==> src/rtl/apu_frame_sequencer.sv <==
// -----------------------------------------------------------------------------
// apu_frame_sequencer
//
// APU frame-sequencer timebase. A 3-bit step counter advances on each falling
// edge of the 512 Hz DIV tap. Each advance executes the current step and
// raises one-cycle strobes for the channel blocks:
//   len_tick   : steps 0,2,4,6  (256 Hz)
//   sweep_tick : steps 2,6      (128 Hz)
//   env_tick   : step 7         (64 Hz)
//
// Optional test mode (compile macro APU_FAST_SEQ_TEST_EN): when net03 is high,
// the sequencer advances from an internal prescaler every FAST_DIV clocks
// instead of on DIV edges. Without the macro, net03 and FAST_DIV are ignored.
//
// Ports:
//   apuv_4mhz  in   clock, all state updates on its rising edge
//   apu_reset  in   synchronous active-high reset (NR52 power-off)
//   div_bit    in   512 Hz DIV tap, already in the apuv_4mhz domain
//   net03      in   test-mode select (used only with APU_FAST_SEQ_TEST_EN)
//   step       out  current sequencer step (the next one to execute), 0..7
//   len_tick   out  length-counter strobe, one cycle wide
//   sweep_tick out  frequency-sweep strobe, one cycle wide
//   env_tick   out  volume-envelope strobe, one cycle wide
//
// Parameter:
//   FAST_DIV   test-mode prescaler period in clocks, legal range 2..256
// -----------------------------------------------------------------------------
module apu_frame_sequencer #(
    parameter int FAST_DIV = 16
) (
    input  logic       apuv_4mhz,
    input  logic       apu_reset,
    input  logic       div_bit,
    input  logic       net03,
    output logic [2:0] step,
    output logic       len_tick,
    output logic       sweep_tick,
    output logic       env_tick
);

    logic       r_div_q;
    logic [2:0] r_step;
    logic       r_len_tick;
    logic       r_sweep_tick;
    logic       r_env_tick;

    logic       w_div_fall;
    logic       w_adv;

    // div_q is loaded even during reset, so releasing reset with div_bit low
    // cannot look like a 1->0 transition.
    always_ff @(posedge apuv_4mhz) begin
        r_div_q <= div_bit;
    end

    assign w_div_fall = r_div_q & ~div_bit;

`ifdef APU_FAST_SEQ_TEST_EN
    // FAST_DIV is at most 256, so the terminal count always fits 8 bits.
    localparam logic [7:0] PRE_LAST = 8'(FAST_DIV - 1);

    logic [7:0] r_pre;
    logic       r_net03_q;
    logic       w_mode_flip;

    assign w_mode_flip = net03 ^ r_net03_q;

    // Test mode takes effect in the very cycle net03 rises, which masks a
    // coincident DIV edge. On the rising cycle r_pre is still 0 (held there
    // in normal mode), so no advance happens on that cycle either.
    assign w_adv = net03 ? (r_pre == PRE_LAST) : w_div_fall;

    always_ff @(posedge apuv_4mhz) begin
        r_net03_q <= net03;
        if (apu_reset) begin
            r_pre <= '0;
        end else if (!net03 || w_mode_flip || w_adv) begin
            // Held at 0 in normal mode, restarted on any mode change, and
            // wrapped on terminal count. Restarting on the entry cycle places
            // the first advance exactly FAST_DIV clocks after entry.
            r_pre <= '0;
        end else begin
            r_pre <= r_pre + 8'd1;
        end
    end
`else
    assign w_adv = w_div_fall;

    // net03 and FAST_DIV stay in the interface but have no function here.
    logic w_unused_net03;
    assign w_unused_net03 = net03;
    localparam int unused_fast_div = FAST_DIV;
`endif

    // Step execution. Reset wins over a coincident advance, so that advance
    // is dropped and the next one after release executes step 0.
    always_ff @(posedge apuv_4mhz) begin
        if (apu_reset) begin
            r_step       <= 3'd0;
            r_len_tick   <= 1'b0;
            r_sweep_tick <= 1'b0;
            r_env_tick   <= 1'b0;
        end else if (w_adv) begin
            r_len_tick   <= ~r_step[0];
            r_sweep_tick <= (r_step[1:0] == 2'b10);
            r_env_tick   <= (r_step == 3'd7);
            r_step       <= r_step + 3'd1;
        end else begin
            r_len_tick   <= 1'b0;
            r_sweep_tick <= 1'b0;
            r_env_tick   <= 1'b0;
        end
    end

    assign step       = r_step;
    assign len_tick   = r_len_tick;
    assign sweep_tick = r_sweep_tick;
    assign env_tick   = r_env_tick;

endmodule

==> config.mk <==
export PLATFORM = asap7
export DESIGN_NAME = apu_frame_sequencer
export DESIGN_NICKNAME = d
export VERILOG_FILES = /design/src/rtl/apu_frame_sequencer.sv
export SDC_FILE = /design/constraint.sdc
export NUM_CORES = 1
export LEC_CHECK = 0
export ABC_CLOCK_PERIOD_IN_PS = 180
export BUFFER_PORTS_ARGS = -buffer_cell BUFx2_ASAP7_75t_R
export CORE_AREA = 1.2 1.2 5.3 5.5
export CORNER = BC
export CTS_CLUSTER_SIZE = 16
export DETAILED_ROUTE_END_ITERATION = 8
export DIE_AREA = 0 0 6.5 6.7
export HOLD_SLACK_MARGIN = 2.0
export SLEW_MARGIN = 0
export SYNTH_ARGS = -nofsm -noshare
export SYNTH_HDL_FRONTEND = slang
export SYNTH_SLANG_ARGS = --single-unit
export TNS_END_PERCENT = 5
==> constraint.sdc <==
# times in ps, capacitances in fF
create_clock -name apuv_4mhz -period 180 [get_ports apuv_4mhz]
set_clock_uncertainty 20 [all_clocks]
set_input_delay 18 -clock apuv_4mhz [delete_from_list [all_inputs] [get_ports apuv_4mhz]]
set_output_delay 18 -clock apuv_4mhz [all_outputs]
set_load 0.5 [all_outputs]
== After elaboration in Yosys (flattened, before gate mapping) ==
Index checks and enable logic that the tools add are counted.
Storage, ports and cells
  register bits after elaboration: 7
  input bits: 4
  output and inout bits: 6
  logic and storage cells: 13
Cells by class
  add/sub/neg operators: 1
  equal/unequal tests: 2
  bitwise gates (word level): 4
  reduce and logical (&&, ||, !) cells: 1
Operator list (number)
  3-bit by 1-bit adder with 3-bit output (second input constant): 1
  3-bit equality test (second input constant): 1
  1-bit inverter: 3
  2-bit equality test (second input constant): 1
  2-bit OR reduction: 1
  1-bit bitwise AND: 1

== Logic depth before layout (Yosys ltp) ==
Gate-level depths: netlist (run 1).
  depth in word-level cells: 4
  mapped depth: 3
  depth with buffers taken out: 3

== Worst setup path before layout (run 1) ==
OpenSTA, ideal clock, no wires.
  path kind: reg-to-reg
  start point: register r_step[0] (netlist: step[0])
  end point: register r_step[2] (netlist: step[2])
  library setup time: 14.9 ps
  data arrival time: 106.0 ps
  required time: 145.1 ps
  setup slack: 39.1 ps
  cell stages (with the launch flop): 4
  buffers on the path: 0
  clock period less this slack: 140.9 ps
  cell sequence: DFFHQNx1 OR4x1 XNOR2x1 AND2x4
On the way
  word-level cells in the longest chain between the ends: 1
Ends and longest elaborated chain
  start: declaration: line 42  | logic [2:0] r_step;
  start signal: assignment: line 107  | r_step <= r_step + 3'd1;
  3-bit by 1-bit adder with 3-bit output: line 107
No other way between the ends.
A chain may end at the register's enable or synchronous reset.

== Worst setup path in the final report (run 1) ==
Same ends and word-level chain as after synthesis.

==> out/metrics.yaml, run 1 <==
run_status:
  run_status: "completed"
placed_design:
  dpl_cell_area_um2: 5.220
  hpwlAfterDp_um: 44.90
  portBuffers: 8
  gp_congestion: 0.4491
detailed_routing:
  drtIter0Drc: 6
  ant_nets: 0
  vias_per_cell: 3.408
  vias: 259
  drcViolationCount: 0
  firstDrtPassIters: 3
  wl_per_cell_um: 0.8289
  drt_wl_total_um: 63
setup_path:
  regToRegStartpoint: "step[0]$_SDFFE_PP0P_"
  cp_cell_sequence: "OR4x1 -> XNOR2x1 -> AND2x4"
  cpLargestDelayFamily: "flip-flops"
  cp.required_ps: 183
  start_kind: "register"
  r2r-end: "step[2]$_SDFFE_PP0P_"
  regToRegSetupSlack_ps: 35
  crit_start: "step[0]$_SDFFE_PP0P_"
  cp_num_cells: 3
  arrival_ps: 148
  r2r_cells: 3
  crit_type: "register to register"
  worstSetupEndpoint: "step[2]$_SDFFE_PP0P_"
  critPathBufInv: 0
  cp_slowest_cell: "DFFHQNx1"
  end_kind: "register"
  cp_max_fo: 5
  max_stage_delay_ps: 51
grt:
  grt_pass1_vias: 282
  track_usage: 0.02152
  use_m2: 0.03330
  grt_max_degree: 7
  grt_pass1_wl_um: 106
  m3_usage: 0.04040
  grt-busiest-layer: "M3"
  gr-usage-m4: 0.02813
  grt_overflow: 0
run:
  drv_cap: 0
sta:
  hold_viol_final: 0
  finalMaxSlewViolations: 0
  finalSetupViolCount: 0
  rsz0062_at_grt: "false"
  final.setup.tns_ps: 0
  tightest_slew_ps: 41.49
  finalCritPeriodShare: 0.8071
  slew_headroom: 0.8703
  max_freq_ghz: 6.884
  finalCriticalPeriod_ps: 145.3
clock_network:
  cts_setup_buffers: 0
  worstSkewPairLatency_ps: 27
  numCtsBuffers: 3
  post_cts_resized: 0
  cts.path.max_buffers: 2
  cts_tree: "built"
  clkSinkCount: 7
  cts-root-buf: "BUFx2"
  htree_levels: 1
  clk_pin_slew_worst_paths_ps: 11
power_and_ir_drop:
  leakagePower_uw: 0.003070
  p_seq_frac: 0.506
  power_density_nw_per_um2: 21190
  clkPwrFrac: 0.414
  intPower_uw: 95.49
  ir_drop_uv: 4132
  switching_power_uw: 29.02
  switching_share: 0.2331
  p_comb_frac: 0.080
synth:
  yosysMostFrequentCell: "INVx1"
  avgSynthCellArea_um2: 0.1297
  ys_seq_elements: 7
  netlist_instances: 29
  ys_seq_area_frac: 0.5426
  synth_top_area_cell: "DFFHQNx1"
  synth.area.top_cells: "DFFHQNx1, INVx1, OR4x1, OR3x1, AND3x1"
  synth_top_cell_area_share: 0.5426
  synth_nets: 33
  ys.flop_type: "DFFHQNx1"
  ys.warnings.count: 1
  synth_area_um2: 3.762
  synthArstFlopShare: 0
  synth.distinct_cells: 10
  synth_common_cells: "INVx1, DFFHQNx1, OR3x1, OR4x1, AND3x1"
final_layout:
  antennaDiodeCount: 0
  stdcell_area_um2: 5.876
  drive_above_1_share: 0.4130
  nets: 51
  syn_to_final_growth_pct: 56.19
worst_hold_path:
  holdCritPathClass: "primary input to register"
  min_from: "apu_reset"
floorplanning:
  coreArea_um2: 16.40
  floorplan.initialDensity: 0.2294
  io_pins: 10
  die_y_um: 6.700
  die_w_um: 6.500
  die_area_um2: 43.55
  fp-row-count: 15
==> worst register-to-register path: cells and delay by family, from the launching register on <==
kind | cells | stage delay (ps)
xor+xnor | 1 | 19
flops | 1 | 51
simple gates | 2 | 51
==> routing by layer <==
| layer | vias to the layer above | wire, um |
|---|---|---|
| M1 | 122 | - |
| M2 | 121 | 21 |
| M3 | 12 | 29 |
| M4 | 4 | 10 |
| M5 | 0 | 1 |
| M6 | 0 | 0 |
| M7 | - | 0 |
==> per-stage QoR <==
step | hold slack, ps | utilization | setup WS [ps] | total power (uW) | cells
4_1_cts | 3.621 | 0.3582 | 35.10 | 125.0 | 76
5_1_grt | 3.599 | 0.3582 | 32.00 | 128.3 | 76
3_3_place_gp | 5.550 | 0.3182 | 35.50 | 72.17 | 67
6_report | 3.167 | 0.3582 | 34.73 | 124.5 | 76
2_1_floorplan | -11.20 | - | 39.13 | 68.38 | 29
3_5_place_dp | 5.705 | 0.3182 | 34.74 | 72.26 | 67
==> power by group through the flow <==
stage               Sequential, uW  Combinational, uW  Clock, uW
detailed placement            64.6               7.62          0
floorplan                     64.4               4.00          0
finish                        63.0               9.90       51.6
global placement              64.6               7.56          0
CTS                           63.0               9.99       52.0
global route                  63.2               10.5       54.6
==> flip-flops by register name, indices dropped and copies added, names as in the netlist <==
register    cells
sweep_tick      1
step            3
env_tick        1
len_tick        1
r_div_q         1
==> area by class of cell <==
| type | instances | area (um2) |
|---|---|---|
| Fill cell | 83 | 10.53 |
| Sequential cell | 7 | 2.041 |
| Multi-Input combinational cell | 12 | 1.268 |
| Tap cell | 30 | 0.8748 |
| Timing Repair Buffer | 13 | 0.9477 |
| Inverter | 10 | 0.4520 |
| Clock buffer | 4 | 0.2916 |
==> logic make-up after synthesis <==
| logic type | after synthesis | synth area share |
|---|---|---|
| compound gates | 1 | 0.03101 |
| simple gates | 10 | 0.2597 |
| buf+inv | 10 | 0.1202 |
| flops | 7 | 0.5426 |
| xor+xnor | 1 | 0.04651 |
==> repair_timing <==
action	CTS	global route
hold buffers	5	0
endpoints found under the setup margin	0	0
endpoints found under the hold margin	7	0
==> cell usage in the layout, fill, tap and decap left out <==
cell type  Yosys  layout
OAI21x1        1       1
DFFHQNx1       7       7
NAND2x1        1       1
OR4x1          3       3
OR3x1          3       3
INVx2          1       1
XNOR2x1        1       1
AND3x1         2       2
AND2x4         1       1
INVx1          9       9
BUFx2          0      17
==> worst min path at each step <==
| stage | end | slack, ps | depth (start not counted) |
|---|---|---|---|
| global route | step[0]$_SDFFE_PP0P_ | 4 | 4 |
| floorplan | r_div_q$_DFF_P_ | -11 | 0 |
| CTS | step[0]$_SDFFE_PP0P_ | 4 | 4 |
| global placement | r_div_q$_DFF_P_ | 6 | 1 |
| finish | step[0]$_SDFFE_PP0P_ | 3 | 4 |
| detailed placement | r_div_q$_DFF_P_ | 6 | 1 |
Note: power is estimated with default switching activity, not from simulation.
==> inputs of run 2 (changes only) <==
--- a/config.mk
+++ b/config.mk
@@ -5,7 +5,7 @@
 export SDC_FILE = /design/constraint.sdc
 export NUM_CORES = 1
 export LEC_CHECK = 0
-export ABC_CLOCK_PERIOD_IN_PS = 180
+export ABC_CLOCK_PERIOD_IN_PS = 136
 export BUFFER_PORTS_ARGS = -buffer_cell BUFx2_ASAP7_75t_R
 export CORE_AREA = 1.2 1.2 5.3 5.5
 export CORNER = BC
==> constraint.sdc (replaced) <==
# times in ps, capacitances in fF
create_clock -name apuv_4mhz -period 136 [get_ports apuv_4mhz]
set_clock_uncertainty 20 [all_clocks]
set_input_delay 13.6 -clock apuv_4mhz [delete_from_list [all_inputs] [get_ports apuv_4mhz]]
set_output_delay 13.6 -clock apuv_4mhz [all_outputs]
set_load 0.5 [all_outputs]
==> run 2 against run 1 <==
Effect of this change: the run now ends with negative setup slack unresolved; hold slack better by 2.9 ps; via count up 17%; clock power up 32%; largest cell class unchanged; largest power group unchanged.
==> out/metrics.yaml, run 2 (synthesis results as in run 1) <==
run_status:
  run_status: "complete, but fails checks"
  violations: "negative setup slack"
power_and_ir_drop:
  clkPwrFrac: 0.395  # -0.019
  power_uw: 171.6  # +38%
  p_seq_frac: 0.479  # -0.027
  power_density_nw_per_um2: 26570  # +25%
  switching_power_uw: 39.63  # +37%
  p_comb_frac: 0.126  # +0.046
  ir_drop_uv: 5353  # +30%
  leakagePower_uw: 0.003812  # +24%
  intPower_uw: 132.0  # +38%
  switching_share: 0.2309  # -0.002168
detailed_routing:
  ant_nets: 0  # unchanged
  vias: 302  # +17%
  m3_length_um: 29  # unchanged
  vias_per_cell: 3.728  # +9.4%
  firstDrtPassIters: 2  # -1
  routed-wl-m4_um: 10  # unchanged
  m2_length_um: 23  # +9.5%
  wl_per_cell_um: 0.8025  # -3.2%
  drcViolationCount: 0  # unchanged
  drt_wl_total_um: 65  # +3.2%
  drtIter0Drc: 5  # -1
placed_design:
  dpl_worst_slack_ps: 1.924  # -32.81 ps
  gp_congestion: 0.4478  # -0.29%
  hpwlAfterDp_um: 47.80  # +6.5%
  dp_cells: 70  # +4.5%
  portBuffers: 8  # unchanged
grt:
  grt_pass1_vias: 304  # +7.8%
  grt_pass1_wl_um: 115  # +8.5%
  grt_max_degree: 6  # -1
  grt_overflow: 0  # unchanged
  track_usage: 0.02341  # +0.001887
clock_network:
  htree_levels: 1  # unchanged
  cts_tree: "built"
  worstSkewPairLatency_ps: 27  # about the same
  numCtsBuffers: 3  # unchanged
  cts.path.max_buffers: 2  # unchanged
  cts-root-buf: "BUFx2"
  clkSinkCount: 7  # unchanged
  clk_pin_slew_worst_paths_ps: 11  # about the same
setup_path:
  critPathBufInv: 3  # +3
  regToRegSetupSlack_ps: 0.9  # -34 ps
  cp_cell_sequence: "BUFx6f -> INVx4 -> BUFx3"
  cp_slowest_cell: "DFFHQNx2"
  end_kind: "output pin"
  max_stage_delay_ps: 46  # -5 ps
  regToRegStartpoint: "step[0]$_SDFFE_PP0P_"
  cp_max_fo: 3  # -2
  r2r-end: "step[2]$_SDFFE_PP0P_"
  cpLargestDelayFamily: "flip-flops"
  r2r_cells: 3  # unchanged
  arrival_ps: 105  # -42 ps
  cp_num_cells: 3  # unchanged
  crit_type: "register to output pin"
  start_kind: "register"
  cp.required_ps: 102  # -80 ps
floorplanning:
  io_pins: 10  # unchanged
  floorplan.initialDensity: 0.2294  # unchanged
  die_y_um: 6.700  # unchanged
  die_w_um: 6.500  # unchanged
  fp-row-count: 15  # unchanged
  coreArea_um2: 16.40  # unchanged
  die_area_um2: 43.55  # unchanged
sta:
  finalCriticalPeriod_ps: 139.0
  finalCritPeriodShare: 1.022
  finalSetupViolCount: 2  # +2
  slew_headroom: 0.9274  # +0.05704
  rsz0062_at_grt: "true"
  tightest_slew_ps: 23.24  # -18.25 ps
  finalMaxSlewViolations: 0  # unchanged
  hold_viol_final: 0  # unchanged
  max_freq_ghz: 7.193
  finalWorstSetupSlack_ps: -3.024  # -37.75 ps
worst_hold_path:
  min_from: "apu_reset"
  min_to: "sweep_tick$_SDFF_PP0_"
  holdCritPathClass: "primary input to register"
  min_path_cells: 5  # +1
final_layout:
  drive_above_1_share: 0.5098  # +0.09676
  nets: 56  # +9.8%
  fin_util: 0.3938  # +0.03556
  antennaDiodeCount: 0  # unchanged
  stdcell_count: 81  # +6.6%
  layout_commonest_cell: "BUFx2"
  largest_reg_flops: 3  # unchanged
  syn_to_final_growth_pct: 71.69
  final_cell_mix: "BUFx2, INVx1, DFFHQNx1, BUFx3"
run:
  drv_cap: 0  # unchanged
## run 2: changes by cell type in the layout (fill, tap and decap cells not counted)
cell	previous run	this run
DFFHQNx1	7	6
DFFHQNx2	0	1
BUFx3	0	6
INVx1	9	8
INVx4	0	1
BUFx2	17	15
BUFx6f	0	1
## run 2: worst max path at each step
stage | startpoint | end | slack (ps)
after floorplan | r_div_q$_DFF_P_ | step[2]$_SDFFE_PP0P_ | -4
after global placement | step[1]$_SDFFE_PP0P_ | step[2]$_SDFFE_PP0P_ | 2
after detailed placement | step[1]$_SDFFE_PP0P_ | step[2]$_SDFFE_PP0P_ | 2
after CTS | step[0]$_SDFFE_PP0P_ | step[0] | -3
after global routing | step[0]$_SDFFE_PP0P_ | step[0] | -7
final | step[0]$_SDFFE_PP0P_ | step[0] | -3
## run 2: worst register-to-register path, stage by stage, from the launching register on
cell and delay (ps):
DFFHQNx2 46, OR4x1 32, XNOR2x1 19, AND2x4 15
## run 2: power groups by stage
stage	logic [uW]	clock network [uW]	registers, uW
2_1_floorplan	5.26	0	85.5
3_3_place_gp	14.1	0	84.2
3_5_place_dp	14.2	0	84.2
4_1_cts	21.6	68.0	82.2
5_1_grt	22.8	71.3	82.2
6_report	21.6	67.9	82.2
## run 2: final cells by class
class	count	area, um2
Fill cell	97	9.944
Sequential cell	7	2.056
Timing Repair Buffer	18	1.473
Multi-Input combinational cell	12	1.268
Tap cell	30	0.8748
Inverter	10	0.4957
Clock buffer	4	0.2916
## run 2: repair_timing
item	4_1_cts	5_1_grt
endpoints found under the setup margin	2	4
setup buffers	2	0
resized for setup	6	0
hold buffers	5	0
endpoints found under the hold margin	7	0
## run 2: metal layers
metal,vias up,global-route usage,part of all wire
M7,-,0,0
M2,154,0.03251,0.35
M6,0,0,0
M3,13,0.04268,0.45
M1,131,-,-
M4,4,0.03104,0.15
M5,0,0.01132,0.031
## run 2: per-stage QoR
step | setup TNS, ps | cell area [um2] | hold slack [ps]
global route | -11.55 | 6.459 | 7.683
finish | -3.322 | 6.459 | 6.112
CTS | -3.435 | 6.459 | 5.669
detailed placement | 0 | 5.497 | 0.7814
floorplan | -3.603 | 3.776 | -15.60
global placement | 0 | 5.497 | 0.7211
==> inputs of run 3 (changes only) <==
--- a/config.mk
+++ b/config.mk
@@ -5,7 +5,6 @@
 export SDC_FILE = /design/constraint.sdc
 export NUM_CORES = 1
 export LEC_CHECK = 0
-export ABC_CLOCK_PERIOD_IN_PS = 136
 export BUFFER_PORTS_ARGS = -buffer_cell BUFx2_ASAP7_75t_R
 export CORE_AREA = 1.2 1.2 5.3 5.5
 export CORNER = BC
@@ -13,7 +12,7 @@
 export DETAILED_ROUTE_END_ITERATION = 8
 export DIE_AREA = 0 0 6.5 6.7
 export HOLD_SLACK_MARGIN = 2.0
-export SLEW_MARGIN = 0
+export SLEW_MARGIN = 20
 export SYNTH_ARGS = -nofsm -noshare
 export SYNTH_HDL_FRONTEND = slang
 export SYNTH_SLANG_ARGS = --single-unit
==> constraint.sdc (replaced) <==
# times in ps, capacitances in fF
create_clock -name apuv_4mhz -period 150 [get_ports apuv_4mhz]
set_clock_uncertainty 20 [all_clocks]
set_input_delay 15 -clock apuv_4mhz [delete_from_list [all_inputs] [get_ports apuv_4mhz]]
set_output_delay 15 -clock apuv_4mhz [all_outputs]
set_load 0.5 [all_outputs]
==> run 3 against run 2 <==
Effect of this change: the flow now finishes without violations; global-route usage fell by 0.16 points; largest power group unchanged; critical endpoint unchanged; final area fell by 5.0%; via count fell by 7.3%; critical path type unchanged; register-to-register slack improved by 15 ps; setup slack improved by 9.7 ps; flip-flop and latch count did not move; first-iteration DRC count did not move.
==> out/metrics.yaml, run 3 (synthesis results as in run 1) <==
sta:
  max_freq_ghz: 6.976
  finalSetupViolCount: 0  # -2
  hold_viol_final: 0  # unchanged
  finalMaxSlewViolations: 0  # unchanged
  final.setup.tns_ps: 0  # +3.322 ps
  finalCritPeriodShare: 0.9557
  tightest_slew_ps: 23.94  # +0.7032 ps
  slew_headroom: 0.9252  # -0.002198
  finalCriticalPeriod_ps: 143.4
  rsz0062_at_grt: "false"
detailed_routing:
  drtIter0Drc: 5  # unchanged
  m3_length_um: 24  # -17%
  vias_per_cell: 3.544  # -4.9%
  firstDrtPassIters: 2  # unchanged
  wl_per_cell_um: 0.7848  # -2.2%
  routed-wl-m4_um: 10  # unchanged
  m2_length_um: 26  # +13%
  vias: 280  # -7.3%
  drcViolationCount: 0  # unchanged
  ant_nets: 0  # unchanged
  drt_wl_total_um: 62  # -4.6%
grt:
  grt_overflow: 0  # unchanged
  grt_pass1_vias: 288  # -5.3%
  grt_pass1_wl_um: 107  # -7.0%
  track_usage: 0.02185  # -0.001557
  grt_max_degree: 5  # -1
final_layout:
  drive_above_1_share: 0.4490  # -0.06082
  nets: 54  # -3.6%
  syn_to_final_growth_pct: 63.16
  largest_reg_flops: 3  # unchanged
  layout_commonest_cell: "BUFx2"
  final_cell_mix: "BUFx2, INVx1, DFFHQNx1"
  antennaDiodeCount: 0  # unchanged
  stdcell_count: 79  # -2.5%
floorplanning:
  floorplan.initialDensity: 0.2294  # unchanged
  fp-row-count: 15  # unchanged
  die_area_um2: 43.55  # unchanged
  io_pins: 10  # unchanged
  coreArea_um2: 16.40  # unchanged
  die_w_um: 6.500  # unchanged
  die_y_um: 6.700  # unchanged
placed_design:
  gp_congestion: 0.4487  # +0.20%
  hpwlAfterDp_um: 46.50  # -2.7%
  portBuffers: 8  # unchanged
  dp_cells: 70  # unchanged
setup_path:
  r2r-end: "step[2]$_SDFFE_PP0P_"
  crit_type: "register to output pin"
  end_kind: "output pin"
  cp_max_fo: 3  # unchanged
  cp.required_ps: 115  # +13 ps
  r2r_cells: 3  # unchanged
  arrival_ps: 108  # +3 ps
  regToRegStartpoint: "step[1]$_SDFFE_PP0P_"
  start_kind: "register"
  regToRegSetupSlack_ps: 16  # +15 ps
power_and_ir_drop:
  leakagePower_uw: 0.003385  # -11%
  power_density_nw_per_um2: 24590  # -7.4%
  ir_drop_uv: 4348  # -19%
clock_network:
  cts.path.max_buffers: 2  # unchanged
  clkSinkCount: 7  # unchanged
  htree_levels: 1  # unchanged
  cts-root-buf: "BUFx2"
  cts_tree: "built"
  post_cts_resized: 0  # -6
  numCtsBuffers: 3  # unchanged
  worstSkewPairLatency_ps: 27  # about the same
  clk_pin_slew_worst_paths_ps: 11  # about the same
worst_hold_path:
  min_from: "apu_reset"
  min_path_cells: 5  # unchanged
  min_to: "sweep_tick$_SDFF_PP0_"
  holdCritPathClass: "primary input to register"
run_status:
  run_status: "completed"
run:
  drv_cap: 0  # unchanged
[run 3: cell count changes in the layout (fill, tap and decap cells not counted)]
cell      change
BUFx3         -3
BUFx6f        -1
DFFHQNx2      -1
DFFHQNx1      +1
INVx1         +1
BUFx2         +2
INVx4         -1
[run 3: worst max-delay path, cell delays in order, from the launching register on]
cell      delay, ps
DFFHQNx1         41
BUFx3            20
INVx2             7
BUFx2            13
[run 3: repair_timing]
action                     in CTS  in global routing
hold buffers                    5                  0
setup buffers                   0                  0
hold endpoints to repair        7                  0
setup endpoints to repair       0                  0
[run 3: power breakdown]
group	leakage, uW	switching, uW	total, uW	internal (uW)
registers	0.00113	1.49	74.2	72.7
clock network	0.000174	26.1	61.2	35.1
logic	0.00208	6.93	15.6	8.70
[run 3: per-layer routing]
layer  track usage  part of all wire
M4         0.03201              0.16
M3         0.03354              0.39
M5        0.008230             0.016
M2         0.03663              0.42
M6               0                 0
M7               0                 0
[run 3: per-stage QoR]
step	hold slack [ps]	utilization	setup WS [ps]	power [uW]	area (um2)
after floorplan	-14.20	-	9.130	82.05	3.762
after global placement	2.398	0.3342	15.14	88.89	5.482
after detailed placement	2.466	0.3342	14.95	88.91	5.482
after CTS	7.333	0.3742	6.327	151.6	6.138
after global routing	7.477	0.3742	1.945	156.6	6.138
final	7.530	0.3742	6.649	151.0	6.138
[run 3: layout make-up]
cell class / instances / area, um2
Sequential cell: 7 / 2.041
Clock buffer: 4 / 0.2916
Inverter: 10 / 0.4520
Timing Repair Buffer: 16 / 1.210
Fill cell: 84 / 10.26
Multi-Input combinational cell: 12 / 1.268
Tap cell: 30 / 0.8748
[run 3: worst max-delay path by stage]
stage / end / slack (ps) / depth (start not counted) / startpoint
floorplan: step[2]$_SDFFE_PP0P_ / 9 / 3 / step[0]$_SDFFE_PP0P_
global placement: step[2]$_SDFFE_PP0P_ / 15 / 3 / step[1]$_SDFFE_PP0P_
detailed placement: step[2]$_SDFFE_PP0P_ / 15 / 3 / step[1]$_SDFFE_PP0P_
CTS: step[0] / 6 / 3 / step[0]$_SDFFE_PP0P_
global route: step[0] / 2 / 3 / step[0]$_SDFFE_PP0P_
finish: step[0] / 7 / 3 / step[0]$_SDFFE_PP0P_
